## config.mk

```make
export PLATFORM = asap7
export DESIGN_NAME = key_event_queue
export DESIGN_NICKNAME = d
export VERILOG_FILES = /design/src/rtl/key_event_queue_pkg.sv /design/src/rtl/key_event_queue_fifo.sv /design/src/rtl/key_event_queue.sv
export SDC_FILE = /design/constraint.sdc
export NUM_CORES = 1
export LEC_CHECK = 0
export BUFFER_PORTS_ARGS = -buffer_cell BUFx2_ASAP7_75t_R
export CAP_MARGIN = 10
export CORE_ASPECT_RATIO = 0.9
export CORE_MARGIN = 2
export CORE_UTILIZATION = 59
export CORNER = BC
export DETAILED_ROUTE_END_ITERATION = 10
export PLACE_DENSITY = 0.86
export SLEW_MARGIN = 20
export SYNTH_ARGS = -nofsm -noshare
export SYNTH_HDL_FRONTEND = slang
export SYNTH_HIERARCHICAL = 1
export SYNTH_MINIMUM_KEEP_SIZE = 0
export SYNTH_SLANG_ARGS = --single-unit
```

## constraint.sdc

```tcl
# times in ps, capacitances in fF
create_clock -name clk -period 550 [get_ports clk]
set_input_delay 137.5 -clock clk [delete_from_list [all_inputs] [get_ports clk]]
set_output_delay 137.5 -clock clk [all_outputs]
set_load 5 [all_outputs]
```

## src/rtl/key_event_queue_pkg.sv

```systemverilog
// Shared constants for the key event queue: register addresses, STATUS/CTRL bit positions
// and the key-event opcode.
package key_event_queue_pkg;
    localparam logic [1:0] KEYQ_A_DATA   = 2'd0;
    localparam logic [1:0] KEYQ_A_STATUS = 2'd1;
    localparam logic [1:0] KEYQ_A_CTRL   = 2'd2;
    localparam logic [1:0] KEYQ_A_RSVD   = 2'd3;

    localparam int KEYQ_ST_OVF      = 31;
    localparam int KEYQ_CTRL_IRQ_EN = 0;
    localparam int KEYQ_CTRL_FLUSH  = 1;

    localparam logic [7:0] KEYQ_OP_KEY = 8'd1;
endpackage

```

## src/rtl/key_event_queue_fifo.sv

```systemverilog
// key_fifo: synchronous FIFO with push/pop/flush, occupancy count and full/empty flags.
// Pop of an empty FIFO and push into a full FIFO (without a pop) are ignored.
module key_fifo #(
    parameter int DEPTH_LOG2 = 3,
    parameter int DW         = 32
) (
    input  logic                  clk,
    input  logic                  rst,
    input  logic                  push,
    input  logic                  pop,
    input  logic                  flush,
    input  logic [DW-1:0]         wdata,
    output logic [DW-1:0]         head,
    output logic [DEPTH_LOG2:0]   count,
    output logic [DEPTH_LOG2:0]   count_next,
    output logic                  full,
    output logic                  empty
);
    localparam int DEPTH = 1 << DEPTH_LOG2;

    logic [DW-1:0]         mem [DEPTH];
    logic [DEPTH_LOG2-1:0] wr_ptr;
    logic [DEPTH_LOG2-1:0] rd_ptr;
    logic                  do_push;
    logic                  do_pop;

    assign full    = (count == (DEPTH_LOG2+1)'(DEPTH));
    assign empty   = (count == '0);
    assign head    = mem[rd_ptr];
    assign do_pop  = pop & ~empty;
    // A pop in the same cycle frees the slot, so a full FIFO still accepts the push.
    assign do_push = push & ~flush & (~full | do_pop);

    always_comb begin
        count_next = count;
        if (flush)
            count_next = '0;
        else
            count_next = count + (DEPTH_LOG2+1)'(do_push) - (DEPTH_LOG2+1)'(do_pop);
    end

    always_ff @(posedge clk) begin
        if (!rst) begin
            wr_ptr <= '0;
            rd_ptr <= '0;
            count  <= '0;
        end else begin
            count <= count_next;
            if (flush) begin
                wr_ptr <= '0;
                rd_ptr <= '0;
            end else begin
                if (do_push) wr_ptr <= wr_ptr + 1'b1;
                if (do_pop)  rd_ptr <= rd_ptr + 1'b1;
            end
        end
    end

    always_ff @(posedge clk) begin
        if (do_push) mem[wr_ptr] <= wdata;
    end
endmodule

```

## src/rtl/key_event_queue.sv

```systemverilog
// key_event_queue: key-event FIFO with a CPU register port (DATA/STATUS/CTRL) and level irq.
// Optional KEYQ_TIMESTAMP_EN replaces ev_data[23:8] with a free-running 16-bit tick at push.
module key_event_queue
    import key_event_queue_pkg::*;
#(
    parameter int DEPTH_LOG2 = 3,
    parameter int DW         = 32
) (
    input  logic          clk,
    input  logic          rst,
    input  logic          ev_valid,
    input  logic [DW-1:0] ev_data,
    input  logic          bus_sel,
    input  logic [1:0]    bus_addr,
    input  logic          bus_rd,
    input  logic          bus_wr,
    input  logic [DW-1:0] bus_wdata,
    output logic [DW-1:0] bus_rdata,
    output logic          bus_ack,
    output logic          irq
);
    logic                rd_req, wr_req, ctrl_wr, pop_req, flush, ovf_evt, status_rd;
    logic                overflow, irq_en, irq_en_next;
    logic                full, empty;
    logic [DW-1:0]       head, ev_word, rdata_next;
    logic [DEPTH_LOG2:0] count, count_next;

    // Read wins over a simultaneous write.
    assign rd_req    = bus_sel & bus_rd;
    assign wr_req    = bus_sel & bus_wr & ~bus_rd;
    assign ctrl_wr   = wr_req & (bus_addr == KEYQ_A_CTRL);
    assign pop_req   = rd_req & (bus_addr == KEYQ_A_DATA);
    assign status_rd = rd_req & (bus_addr == KEYQ_A_STATUS);
    assign flush     = ctrl_wr & bus_wdata[KEYQ_CTRL_FLUSH];
    assign ovf_evt   = ev_valid & full & ~pop_req & ~flush;
    assign irq_en_next = ctrl_wr ? bus_wdata[KEYQ_CTRL_IRQ_EN] : irq_en;

`ifdef KEYQ_TIMESTAMP_EN
    logic [15:0] tick;
    always_ff @(posedge clk) begin
        if (!rst) tick <= '0;
        else      tick <= tick + 16'd1;
    end
    assign ev_word = {ev_data[31:24], tick, ev_data[7:0]};
`else
    assign ev_word = ev_data;
`endif

    key_fifo #(.DEPTH_LOG2(DEPTH_LOG2), .DW(DW)) u_fifo (
        .clk        (clk),
        .rst        (rst),
        .push       (ev_valid),
        .pop        (pop_req),
        .flush      (flush),
        .wdata      (ev_word),
        .head       (head),
        .count      (count),
        .count_next (count_next),
        .full       (full),
        .empty      (empty)
    );

    always_comb begin
        rdata_next = '0;
        if (rd_req) begin
            case (bus_addr)
                KEYQ_A_DATA:   rdata_next = empty ? '0 : head;
                KEYQ_A_STATUS: begin
                    rdata_next[KEYQ_ST_OVF] = overflow;
                    rdata_next[7:0]         = 8'(count);
                end
                KEYQ_A_CTRL:   rdata_next[KEYQ_CTRL_IRQ_EN] = irq_en;
                default:       rdata_next = '0;
            endcase
        end
    end

    always_ff @(posedge clk) begin
        if (!rst) begin
            overflow  <= 1'b0;
            irq_en    <= 1'b0;
            bus_rdata <= '0;
            bus_ack   <= 1'b0;
            irq       <= 1'b0;
        end else begin
            bus_rdata <= rdata_next;
            bus_ack   <= bus_sel & (bus_rd | bus_wr);
            irq_en    <= irq_en_next;
            irq       <= (count_next != '0) & irq_en_next;
            // A new overflow outranks the clear-on-read of STATUS.
            if (flush)          overflow <= 1'b0;
            else if (ovf_evt)   overflow <= 1'b1;
            else if (status_rd) overflow <= 1'b0;
        end
    end
endmodule

```

### After elaboration in Yosys (flattened, before gate mapping)

Memory sizes are Yosys's and may differ from the RTL's. A register that Yosys moved wholly into a read port is not among the register bits.
Cells that the tools add are included.

* latch bits: 0
* bits in writable memories: 256
* input port bits: 72
* bits in registers: 46
* word-level logic and storage cells: 61
* memories kept: 1
* bits in read-only memories: 0
* output and inout port bits: 34

Memories
* u_fifo.mem: words 8, bits a word 32, rd ports 1, clocked after memory_dff 1, write ports 1, RTL line key_event_queue_fifo.sv:21 `logic [DW-1:0] mem [DEPTH];`

* $add $sub $neg: 4
* multiply operators: 0
* $lt $le $gt $ge: 0
* shift operators: 0
* divide/modulo/power cells: 0
* muxes and demuxes: 12
* reduce and logical (&&, ||, !) cells: 7
* bitwise gates (word level): 25
* eq/ne operators: 3

Operator list (count)
* 32-bit 2-to-1 mux: 1
* 1-bit AND: 15
* 7-bit case mux with 2 select lines: 1
* 1-bit NOT: 8
* 3-bit by 1-bit adder with 3-bit output, second input constant: 2
* 3-bit 2-to-1 mux: 2
* 1-bit 2-to-1 mux: 5
* 4-bit by 1-bit adder with 4-bit output: 1
* 4-bit == test, second input constant: 1
* 4-bit zero test: 1
* 4-bit 2-to-1 mux: 1
* 4-bit nonzero test: 1
* 4-bit OR reduction: 1
* 4-bit by 1-bit subtractor with 4-bit output: 1
* 1-bit case mux with 3 select lines: 1
* 2-bit by 1-bit == test with 1-bit output, second input constant: 1
* 2-bit == test, second input constant: 1
* 2-bit zero test: 1
* 1-bit bitwise OR: 2
* 1-bit case mux with 2 select lines: 1
* 2-bit AND reduction: 1
* 2-bit nonzero test: 1
* 2-bit OR reduction: 1

### Logic depth before layout (Yosys ltp)

Gate-level depths: netlist (run 1).

* depth in word-level cells: 12
* depth in mapped cells: 13

### Hierarchy

The synthesis (run 1) kept the hierarchy.

Modules (own cells, without submodules)
* key_fifo: cells each 1629, area each 189.890 sq um, times used 1
* key_event_queue: cells each 140, area each 18.677 sq um, times used 1

### Worst setup path after synthesis (run 1)

No wires, ideal clock.

* kind: input to register
* start point: in bus_sel
* end point: reg irq
* arrival: 399.3 ps
* cell stages on the path: 13
* slack: 135.4 ps
* cells stage by stage: NAND2x1 OR3x1 INVx1 NOR2x1 AOI211x1 BUFx2 AOI22x1 FAx1 XNOR2x2 XNOR2x2 AND2x2 OR4x1 AND3x1

* elaborated cells between the ends (all ways): 17
* those cells by class: add/sub (2); mux (2); bitwise (12); reduce/logical (1)

RTL lines
* from (decl): RTL line key_event_queue.sv:13 `input logic bus_sel,`
* 1-bit AND *: RTL line key_event_queue.sv:29 `assign rd_req = bus_sel & bus_rd;`
* 1-bit AND *: RTL line key_event_queue.sv:32 `assign pop_req = rd_req & (bus_addr == KEYQ_A_DATA);`
* named net pop_req: RTL line key_event_queue.sv:22 `logic rd_req, wr_req, ctrl_wr, pop_req, flush, ovf_evt, status_rd;`
* 1-bit AND *: RTL line key_event_queue_fifo.sv:30 `assign do_pop = pop & ~empty;`
* 1-bit bitwise OR: RTL line key_event_queue_fifo.sv:32 `assign do_push = push & ~flush & (~full | do_pop);`
* 1-bit AND: RTL line key_event_queue_fifo.sv:32
* 4-bit by 1-bit adder with 4-bit output: RTL line key_event_queue_fifo.sv:39 `count_next = count + (DEPTH_LOG2+1)'(do_push) - (DEPTH_LOG2+1)'(do_pop);`
* 4-bit by 1-bit subtractor with 4-bit output *: RTL line key_event_queue_fifo.sv:39
* 4-bit 2-to-1 mux *: RTL line key_event_queue_fifo.sv:36 `if (flush)`
* named net count_next[2]: RTL line key_event_queue.sv:26 `logic [DEPTH_LOG2:0] count, count_next;`
* 4-bit nonzero test *: RTL line key_event_queue.sv:89 `irq <= (count_next != '0) & irq_en_next;`
* 1-bit AND *: RTL line key_event_queue.sv:89
* to (signal assigned): RTL line key_event_queue.sv:89
* to (decl): RTL line key_event_queue.sv:20 `output logic irq`

Mark *: on every way through the listed nets, which the timed path passes. The rest lies on a longest branch.
A chain may end at the register's enable or synchronous reset.

### Final worst setup path (run 1)

* start point: in bus_addr[0]
* end point: reg irq

* longest elaborated chain between the ends: 11
* elaborated cells between the ends (all ways): 16
* those cells by class: add/sub (2); eq/ne (1); mux (2); bitwise (9); reduce/logical (2)

Ends and longest elaborated chain
* from (decl): RTL line key_event_queue.sv:14 `input logic [1:0] bus_addr,`
* 2-bit == test *: RTL line key_event_queue.sv:31 `assign ctrl_wr = wr_req & (bus_addr == KEYQ_A_CTRL);`
* 1-bit AND *: RTL line key_event_queue.sv:31
* 1-bit AND *: RTL line key_event_queue.sv:34 `assign flush = ctrl_wr & bus_wdata[KEYQ_CTRL_FLUSH];`
* named net flush: RTL line key_event_queue.sv:22
* 1-bit NOT: RTL line key_event_queue_fifo.sv:32
* 1-bit AND (2 in series): RTL line key_event_queue_fifo.sv:32
* 4-bit by 1-bit adder with 4-bit output: RTL line key_event_queue_fifo.sv:39
* 4-bit by 1-bit subtractor with 4-bit output: RTL line key_event_queue_fifo.sv:39
* 4-bit 2-to-1 mux *: RTL line key_event_queue_fifo.sv:36
* named net count_next[2]: RTL line key_event_queue.sv:26
* 4-bit nonzero test *: RTL line key_event_queue.sv:89
* 1-bit AND *: RTL line key_event_queue.sv:89

Marks and branches as above.

==> out/qor.csv, run 1 <==
metric,value,unit
"top cells by area, synth","DFFHQNx1 43%, AO21x1 8.2%, OA21x2 8.1%, OR3x1 7.0%, INVx1 6.5%",
critical path class,in -> reg,
proportion of layout cells with a drive suffix above 1,27.0,%
Slew @ Worst Pin,224,ps
die area,520,sq um
WL/cell,2.37,um
Crit path largest cell delay,37,ps
Post-synth ARST share,0,%
Synth cell types,31,
reg2reg setup slack,207,ps
routed wire length,4500,um
RR Endpoint,bus_rdata[1],
Final Hold Fails,0,
fin crit period,375,ps
crit-path most repeated cell,INVx1,
Routed Antenna Nets,0,
Hold Crit Start,u_fifo/mem[1][9],
Max Clock Skew,4.50,ps
Synth Instances,1769,
crit path DAT,438,ps
Cell Pwr Density,11200,nW/um^2
leakage,135,nW
io pins,106,
P_int,1.81,mW
Combinational Power Share,21.6,%
largest net degree at the start of global routing,71,
post-synthesis sequential area ratio,42.6,%
Clock Path Buffers,3,
Syn-to-layout area delta,4.15,%
ys flop type,DFFHQNx1,
cts hold-fix bufs,0,
Clock transition at path regs,13,ps
switch share,25.6,%
nets,1816,
Vias/cell,7.84,
CP Max Fanout,9,
root buffer cell,BUFx4,
first-pass GRT wire length,6880,um
Worst path top cell family by delay,simple AND/OR/NAND/NOR gates,
Worst Hold Path EP,u_fifo/mem[1][9],
Core Rows,65,
crit path buf inv count,4,
chip height,21.8,um
port bufs,75,
Slew Limit Fails,0,
worst r2r path cells,6,
"critical path, cell by cell",BUFx2 > INVx1 > AND5x1 > NAND2x1 > INVx1 > INVx1 > AOI211x1 > AOI22x1 > FAx1 > XNOR2x2 > XNOR2x2 > AND2x2 > OR4x1 > AND3x1,
max frequency,2670,MHz
Net Sw Power,0.622,mW
DR vias,14900,
vias in the first global route,13200,
DR DRC count,0,
DR pass1 iterations,4,
max_cap viols,0,
worst hold stages,2,
Finish-stage setup viols,0,
Synth Register Bits,305,
leading area contributor after synthesis,DFFHQNx1,
share of the synthesized area in the top cell type,42.6,%
Hold Path Class,reg -> reg,
"Avg Cell Area, Syn",0.118,sq um
crit end category,flop,
CP max stage cell,AND5x1,
CTS resizes,0,
post-CTS setup buffer count,0,
Syn Nets,1842,
Power Total,2.43,mW
status,finished clean,
Num Clock Sinks,305,
core area,347,sq um
clock latency on the worst-skew pair,70,ps
relative slew slack,29.9,%
RePlAce Congestion,0.563,
CP startpoint kind,primary input,
detailed placer's ending HPWL,2630,um
initial drt markers,415,
Overflow after GRT,0,
H-tree depth,2,
n_diodes,0,
Total GRT Usage,10.0,%
sequential power share,49.0,%
clock group share of total power,29.4,%
setup TNS,0,ps
CTS buffer count,36,
final worst path period share,68.2,%
synth warn,33,
Mapped Area,209,sq um
CTS tree,done,
RSZ-0062 raised after global routing,no,
"Req. time, crit path",613,ps
die span in x,23.8,um
VDD IR max,3.18,mV
Starting Density,60.1,%
-- per-layer routing --
layer	up-vias	track usage (%)	routed length, um
M1	5741	-	-
M2	7831	24.5	1600
M3	1202	20.0	2130
M4	114	2.23	663
M5	0	1.76	106
M6	0	0	0
M7	-	0	0
-- kinds of logic (layout without fill, tap and decap cells) --
kind of cell	after synthesis	in the layout	synth area share [%]
compound gates	474	474	22.8
xor+xnor	4	4	0.308
fa+ha+maj	1	1	0.0979
buf+inv	478	478	12.5
flops	305	305	42.6
simple gates	507	507	21.6
-- synthesized netlist by cell type (11+ instances only) --
cell	count
NAND2x1	107
NOR2x1	40
AND3x2	25
AND3x1	144
AND2x2	13
OA21x2	166
DFFHQNx1	305
AO21x1	195
OR3x1	166
BUFx2	152
BUFx3	11
OA211x2	98
INVx1	312
-- power by group through the flow --
stage                     Combinational [mW]  Clock, mW  Sequential [mW]
after floorplan                        0.480          0             1.21
after global placement                 0.507          0             1.21
after detailed placement               0.514          0             1.22
after CTS                              0.519      0.716             1.19
after global routing                   0.546      0.744             1.20
final                                  0.524      0.716             1.19
-- worst register-to-register path: cells and delay by family (launching register included) --
| family | cells | stage delay (ps) |
|---|---|---|
| buf+inv | 1 | 97 |
| flops | 1 | 90 |
| simple gates | 1 | 15 |
| compound gates | 4 | 137 |
-- cells in the final DEF, fill, tap and decap left out, types with 32 or more instances in the layout --
| cell | n |
|---|---|
| BUFx8 | 32 |
| DFFHQNx1 | 303 |
| AND3x1 | 144 |
| OR3x1 | 166 |
| BUFx2 | 86 |
| AO21x1 | 195 |
| NOR2x1 | 40 |
| INVx1 | 312 |
| NAND2x1 | 107 |
| OA211x2 | 98 |
| OA21x2 | 166 |
-- registers in the layout, summed over array words and instances (netlist names), named ones only --
| register | cells |
|---|---|
| u_fifo/count | 4 |
| overflow | 1 |
| u_fifo/mem | 256 |
| irq | 1 |
| u_fifo/rd_ptr | 3 |
| u_fifo/wr_ptr | 3 |
| bus_rdata | 32 |
| irq_en | 1 |
| bus_ack | 1 |
-- area by class of cell --
cell class / instances / area [sq um]
Clock buffer: 63 / 9.24
Clock inverter: 1 / 0.102
Fill cell: 1732 / 130
Inverter: 312 / 13.6
Multi-Input combinational cell: 986 / 93.5
Sequential cell: 305 / 89.0
Tap cell: 130 / 3.79
Timing Repair Buffer: 102 / 7.95
-- worst max-delay path by stage --
| stage | start | slack [ps] | cells past startpoint | to |
|---|---|---|---|---|
| after floorplan | bus_sel | 135 | 13 | irq |
| after global placement | bus_addr[0] | 115 | 14 | irq |
| after detailed placement | bus_addr[0] | 110 | 14 | irq |
| after CTS | bus_addr[0] | 182 | 14 | irq |
| after global routing | bus_addr[0] | 172 | 14 | irq |
| final | bus_addr[0] | 175 | 14 | irq |
-- metrics by stage --
step / cells / setup slack, ps / util, % / instance area (sq um) / hold WS (ps)
floorplan: 1769 / 135 / - / 209 / 43.6
global placement: 1835 / 115 / 59.9 / 208 / 44.5
detailed placement: 1835 / 110 / 59.9 / 208 / 44.5
CTS: 1899 / 182 / 62.6 / 217 / 45.3
global route: 1899 / 172 / 62.6 / 217 / 45.5
finish: 1899 / 175 / 62.6 / 217 / 45.3
No activity file was read; power rests on OpenSTA's default activity.
==> run 2, diff against run 1 <==
==> constraint.sdc (replaced) <==
# times in ps, capacitances in fF
create_clock -name clk -period 366 [get_ports clk]
set_input_delay 91.5 -clock clk [delete_from_list [all_inputs] [get_ports clk]]
set_output_delay 91.5 -clock clk [all_outputs]
set_load 5 [all_outputs]
==> run 2 against run 1 <==
Effect of this change: register-to-register slack worse by 120 ps; wire length up 0.93%; cell area grew 0.50%; count of clock-buffer cells in the layout decreased by 4; via count up 0.19%; combinational power is 51% higher; hold slack worse by 5.5 ps; sequential share of layout area down 0.20 points; non-clock buffer count increased by 22; sequential power rose by 50%; critical path type unchanged; critical endpoint is now u_fifo/mem[1][0]; largest cell class unchanged; highest routed layer is now M6.
==> out/qor.csv, run 2 (same netlist as run 1, synthesis figures left out) <==
metric,value,unit,change
status,finished clean,,
Overflow after GRT,0,,unchanged
most used routing layer,M2,,
Slew @ Worst Pin,174,ps,-50.5 ps
Max Clock Skew,4.93,ps,+0.436 ps
M3 usage,20.5,%,+0.53 points
clock latency on the worst-skew pair,72,ps,+2 ps
Finish-stage setup viols,0,,unchanged
final worst path period share,84.4,%,
CTS resizes,0,,unchanged
crit end category,flop,,
Core Rows,65,,unchanged
CTS buffer count,36,,unchanged
"commonest non-fill, non-tap cell in the layout",INVx1,,
post-CTS setup buffer count,0,,unchanged
n_diodes,0,,unchanged
DR vias,14900,,+0.19%
Total GRT Usage,10.1,%,+0.14 points
die span in x,23.8,um,unchanged
fin cells,1919,,+1.1%
max_cap viols,0,,unchanged
Power Total,3.54,mW,+46%
core area,347,sq um,unchanged
"critical path, cell by cell",BUFx2 > INVx1 > AND5x1 > NAND2x1 > INVx1 > BUFx3 > AOI211x1 > BUFx6f > NAND2x1 > BUFx3 > AO21x1,,
CP Max Fanout,74,,+65
Syn-to-layout area delta,4.67,%,
RSZ-0062 raised after global routing,no,,
critical path class,in -> reg,,
"Req. time, crit path",427,ps,-186 ps
Inst Count DP,1857,,+1.2%
worst hold stages,3,,+1
max frequency,3240,MHz,
Vias/cell,7.77,,-0.85%
io pins,106,,unchanged
setup TNS,0,ps,unchanged
CP startpoint kind,primary input,,
port bufs,75,,unchanged
Starting Density,60.1,%,unchanged
M3 WL,2180,um,+2.3%
relative slew slack,45.7,%,+16 points
vias in the first global route,13400,,+1.4%
VDD IR max,4.78,mV,+50%
instance area at placement,210,sq um,+1.0%
largest net degree at the start of global routing,109,,+54%
grt M4 use,2.15,%,-0.082 points
Slew Limit Fails,0,,unchanged
Clock transition at path regs,12,ps,about the same
DR pass1 iterations,4,,unchanged
Final Instance Area,218,sq um,+0.50%
fin crit period,309,ps,
Crit path largest cell delay,41,ps,+4 ps
die area,520,sq um,unchanged
H-tree depth,2,,unchanged
nets,1838,,+1.2%
root buffer cell,BUFx4,,
"commonest non-fill, non-tap cells in the layout","312 x INVx1, 303 x DFFHQNx1, 195 x AO21x1",,
Routed Antenna Nets,0,,unchanged
CP max stage cell,NAND2x1,,
Clock Path Buffers,3,,unchanged
Num Clock Sinks,305,,unchanged
first-pass GRT wire length,6890,um,+0.23%
crit path DAT,370,ps,-68 ps
M4 wire length,671,um,+1.2%
Cell Pwr Density,16200,nW/um^2,+45%
number of flip-flops in the largest register,256,,unchanged
Multi-input gate area,93.5,sq um,unchanged
# fillers,1737,,+0.29%
RePlAce Congestion,0.567,,+0.68%
Reg with most FFs,u_fifo/mem,,
DR DRC count,0,,unchanged
CTS tree,done,,
initial drt markers,365,,-12%
Register Area,89.0,sq um,unchanged
WL/cell,2.36,um,-0.12%
chip height,21.8,um,unchanged
detailed placer's ending HPWL,2790,um,+6.2%
routed wire length,4540,um,+0.93%
Routed M2 length,1550,um,-2.8%
top flop regs,"u_fifo/mem x256, bus_rdata x32, u_fifo/count x4",,
Hold Path Class,in -> reg,,
cts hold-fix bufs,0,,unchanged
Final Hold Fails,0,,unchanged
leakage,137,nW,+1.2%
worst r2r path cells,6,,unchanged
M2 usage,24.3,%,-0.29 points
proportion of layout cells with a drive suffix above 1,27.8,%,+0.82 points
[run 2: changes by cell type in the layout (fill, tap and decap cells not counted)]
| cell | before | now |
|---|---|---|
| INVx5 | 1 | 0 |
| BUFx12 | 5 | 0 |
| INVx3 | 0 | 2 |
| CKINVDCx5p33 | 0 | 1 |
| BUFx2 | 86 | 95 |
| BUFx6f | 2 | 6 |
| BUFx4f | 10 | 2 |
| BUFx3 | 25 | 43 |
[run 2: power by group]
part | internal (mW) | leakage (nW) | switching [mW]
combinational | 0.436 | 81.9 | 0.354
clock | 0.513 | 6.49 | 0.448
sequential | 1.66 | 48.1 | 0.126
[run 2: final timing paths]
path | start | to | slack (ps)
max | bus_addr[0] | u_fifo/mem[1][0] | 57
min | bus_wdata[1] | overflow | 40
max reg2reg | flop | bus_rdata[31] | 86
min reg2reg | u_fifo/mem[4][24] | u_fifo/mem[4][24] | 45
[run 2: critical path: cells and delay by family]
family | cells | cell delay [ps]
buffers and inverters | 6 | 121
AO/OA/AOI/OAI | 2 | 33
AND/OR/NAND/NOR | 3 | 87
[run 2: final cells by class]
class	count	share of cell area, %
clock buffer	59	3.57
clock inverter	3	0.214
inverter	312	6.25
multi-input combinational	986	42.8
sequential	305	40.8
tap	130	1.74
timing repair buffer	124	4.63
[run 2: metal layers]
layer	vias up	part of all wire, %
M1	5783	-
M2	7870	34
M3	1153	48
M4	107	15
M5	4	2.9
M6	0	0.066
M7	-	0
[run 2: stage by stage]
| stage | hold WS [ps] | setup WS (ps) | utilization (%) |
|---|---|---|---|
| final | 39.8 | 57.2 | 62.9 |
| after global routing | 35.2 | 54.1 | 62.9 |
| after CTS | 36.7 | 77.3 | 62.9 |
| after detailed placement | 44.5 | -2.80 | 60.6 |
| after global placement | 44.5 | -0.951 | 60.6 |
| after floorplan | 43.6 | 2.32 | - |
==> run 3, diff against run 2 <==
--- a/config.mk
+++ b/config.mk
@@ -5,14 +5,15 @@
 export SDC_FILE = /design/constraint.sdc
 export NUM_CORES = 1
 export LEC_CHECK = 0
+export ABC_AREA = 1
 export BUFFER_PORTS_ARGS = -buffer_cell BUFx2_ASAP7_75t_R
 export CAP_MARGIN = 10
 export CORE_ASPECT_RATIO = 0.9
 export CORE_MARGIN = 2
-export CORE_UTILIZATION = 59
+export CORE_UTILIZATION = 55
 export CORNER = BC
 export DETAILED_ROUTE_END_ITERATION = 10
-export PLACE_DENSITY = 0.86
+export PLACE_DENSITY = 0.84
 export SLEW_MARGIN = 20
 export SYNTH_ARGS = -nofsm -noshare
 export SYNTH_HDL_FRONTEND = slang
==> constraint.sdc (replaced) <==
# times in ps, capacitances in fF
create_clock -name clk -period 280 [get_ports clk]
set_input_delay 70 -clock clk [delete_from_list [all_inputs] [get_ports clk]]
set_output_delay 70 -clock clk [all_outputs]
set_load 5 [all_outputs]
==> run 3 against run 2 <==
Effect of this change: core utilization shrank 1.9 points; hold slack worse by 21 ps; final cell count fell by 12%; critical path depth is 2 higher; critical path type is now reg -> reg; sequential cell count unchanged; total power rose by 54%; sequential power grew 52%; largest power group unchanged; highest routed layer is now M5.
==> out/qor.csv, run 3 <==
metric,value,unit,change
Starting Density,56.2,%,-3.9 points
Slew @ Worst Pin,143,ps,-30.4 ps
Inst Count DP,1636,,-12%
Hold Path Class,in -> reg,,
RSZ-0062 raised after global routing,no,,
share of the synthesized area in the top cell type,45.5,%,+2.8 points
"commonest non-fill, non-tap cell in the layout",DFFHQNx1,,
CTS buffer count,35,,-2.8%
Mapped Area,196,sq um,-6.2%
Place WS,-34.1,ps,-31.3 ps
max frequency,3960,MHz,
relative slew slack,55.2,%,+9.5 points
clock latency on the worst-skew pair,71,ps,about the same
CP max stage cell,DFFHQNx1,,
Max Clock Skew,5.16,ps,+0.229 ps
Crit path largest cell delay,50,ps,+9 ps
Finish-stage setup viols,0,,unchanged
core area,348,sq um,+0.27%
instance area at placement,204,sq um,-2.7%
number of flip-flops in the largest register,256,,unchanged
Core Rows,65,,unchanged
Cell Pwr Density,25600,nW/um^2,+58%
Synth Instances,1462,,-17%
synth warn,33,,unchanged
io pins,106,,unchanged
fin crit period,253,ps,
Syn-to-layout area delta,8.45,%,
Clock transition at path regs,12,ps,about the same
leading area contributor after synthesis,DFFHQNx1,,
"Req. time, crit path",347,ps,-80 ps
CP startpoint kind,flop,,
Final Instance Area,212,sq um,-2.8%
CP Max Fanout,4,,-95%
crit end category,flop,,
Synth Register Bits,305,,unchanged
status,finished clean,,
Syn Nets,1535,,-17%
top flop regs,"u_fifo/mem x256, bus_rdata x32, u_fifo/count x4",,
final worst path period share,90.3,%,
Power Total,5.44,mW,+54%
# fillers,1715,,-1.3%
"commonest non-fill, non-tap cells in the layout","304 x DFFHQNx1, 291 x OA21x2, 270 x NAND2x1",,
Reg with most FFs,u_fifo/mem,,
H-tree depth,2,,unchanged
routed wire length,3650,um,-20%
ys flop type,DFFHQNx1,,
port bufs,75,,unchanged
WL/cell,2.15,um,-8.9%
Post-synth ARST share,0,%,unchanged
DR DRC count,0,,unchanged
proportion of layout cells with a drive suffix above 1,37.6,%,+9.8 points
detailed placer's ending HPWL,2340,um,-16%
post-synthesis compound-gate area fraction,30.0,%,+7.1 points
Clock Path Buffers,3,,unchanged
CTS resizes,0,,unchanged
CTS tree,done,,
VDD IR max,6.65,mV,+39%
leakage,146,nW,+7.2%
RePlAce Congestion,0.553,,-2.3%
xor-xnor portion of the synthesized cell area,0.164,%,-0.14 points
most common library cells after synthesis,"305 x DFFHQNx1, 291 x OA21x2, 272 x NAND2x1, 259 x AO21x1, 58 x BUFx2",,
Total GRT Usage,8.38,%,-1.8 points
crit path buf inv count,2,,-4
Vias/cell,7.40,,-4.8%
post-CTS setup buffer count,0,,unchanged
chip height,21.9,um,+0.24%
critical path class,reg -> reg,,
die span in x,23.9,um,+0.25%
post-synthesis sequential area ratio,45.5,%,+2.8 points
Simple-Gate Fraction of Synth Area,18.4,%,-3.2 points
crit path DAT,320,ps,-50 ps
max_cap viols,0,,unchanged
Synth cell types,25,,-19%
initial drt markers,195,,-47%
"critical path, cell by cell",INVx1 > NAND2x1 > NOR2x1 > AOI21x1 > NAND2x1 > AOI21x1 > INVx1 > FAx1 > XNOR2x2 > AND2x2 > OR3x1 > NOR2x1 > NOR3x1,,
Setup WS post-layout,27.2,ps,-30.0 ps
largest net degree at the start of global routing,79,,-28%
DR pass1 iterations,4,,unchanged
fin cells,1693,,-12%
adder-cell share of the synthesized area,0.104,%,+0.0065 points
Worst path top cell family by delay,simple AND/OR/NAND/NOR gates,,
largest family of logic cells by synthesized area,compound AO/OA/AOI/OAI gates,,
cts hold-fix bufs,0,,unchanged
vias in the first global route,11800,,-12%
die area,523,sq um,+0.49%
Routed Antenna Nets,0,,unchanged
n_diodes,0,,unchanged
Slew Limit Fails,0,,unchanged
Final Hold Fails,0,,unchanged
root buffer cell,BUFx4,,
"Avg Cell Area, Syn",0.134,sq um,+13%
"top cells by area, synth","DFFHQNx1 45%, OA21x2 15%, NAND2x1 12%, AO21x1 12%, AND2x2 2.4%",,
most frequent cell after synthesis,DFFHQNx1,,
first-pass GRT wire length,5880,um,-15%
DR vias,12500,,-16%
Overflow after GRT,0,,unchanged
nets,1616,,-12%
Num Clock Sinks,305,,unchanged
==> run 3: changes by cell type in the layout (fill, tap and decap cells not counted), sizes merged, moves of 36 or more <==
| cell | before | now |
|---|---|---|
| AND2 | 14 | 66 |
| AND3 | 170 | 14 |
| AO21 | 195 | 259 |
| INV | 314 | 61 |
| NAND2 | 107 | 281 |
| OA21 | 166 | 291 |
| OA211 | 98 | 1 |
| OAI21 | 3 | 39 |
| OR3 | 166 | 1 |
==> run 3: routing by layer <==
metal | wire [um] | GRT usage, % | vias to the layer above | part of all wire, %
M1 | - | - | 5029 | -
M2 | 1450 | 20.0 | 6768 | 40
M3 | 1750 | 16.8 | 632 | 48
M4 | 351 | 2.08 | 106 | 9.6
M5 | 102 | 1.76 | 0 | 2.8
M6 | 0 | 0 | 0 | 0
M7 | 0 | 0 | - | 0
==> run 3: tightest hold or removal path, delay by kind of cell <==
family                 cells  cell delay [ps]
AOI/OAI and AO/OA          1               11
buffers and inverters      1               11
and+or+nand+nor            1                7
==> run 3: kinds of logic (layout without fill, tap and decap cells) <==
family | after synthesis | after routing
compound gates | 602 | 602
simple gates | 391 | 391
flops | 305 | 305
buf+inv | 161 | 262
xor+xnor | 2 | 2
fa+ha+maj | 1 | 1
==> run 3: metrics by stage <==
step	util [%]	setup TNS [ps]	hold WS [ps]
6_report	61.0	0	18.3
5_1_grt	61.0	0	13.9
4_1_cts	61.0	0	14.4
3_5_place_dp	58.7	-2444	43.6
3_3_place_gp	58.7	-1922	43.7
2_1_floorplan	-	-30.7	43.0
==> run 3: path summary, 6_finish.rpt <==
path / from / endpoint / slack [ps] / cells past startpoint
setup reg to reg: u_fifo/count[3] / irq / 27 / 13
hold / removal: bus_wdata[0] / irq_en / 18 / 3
setup / recovery: u_fifo/count[3] / irq / 27 / 13
hold reg to reg: u_fifo/mem[1][16] / u_fifo/mem[1][16] / 44 / 2
==> run 3: layout make-up <==
cell class              count  area [sq um]  area share, %
clock buffers              57          7.86           3.70
inverters                  61          2.86           1.35
well taps                 130          3.79           1.79
repair buffers            144          13.3           6.25
flip-flops and latches    305          89.0           41.9
multi-input cells         996          95.4           45.0
==> run 3: power by group <==
part	total, mW	internal (mW)	switching (mW)
sequential	2.72	2.42	0.300
clock	1.24	0.677	0.560
combinational	1.48	0.902	0.583
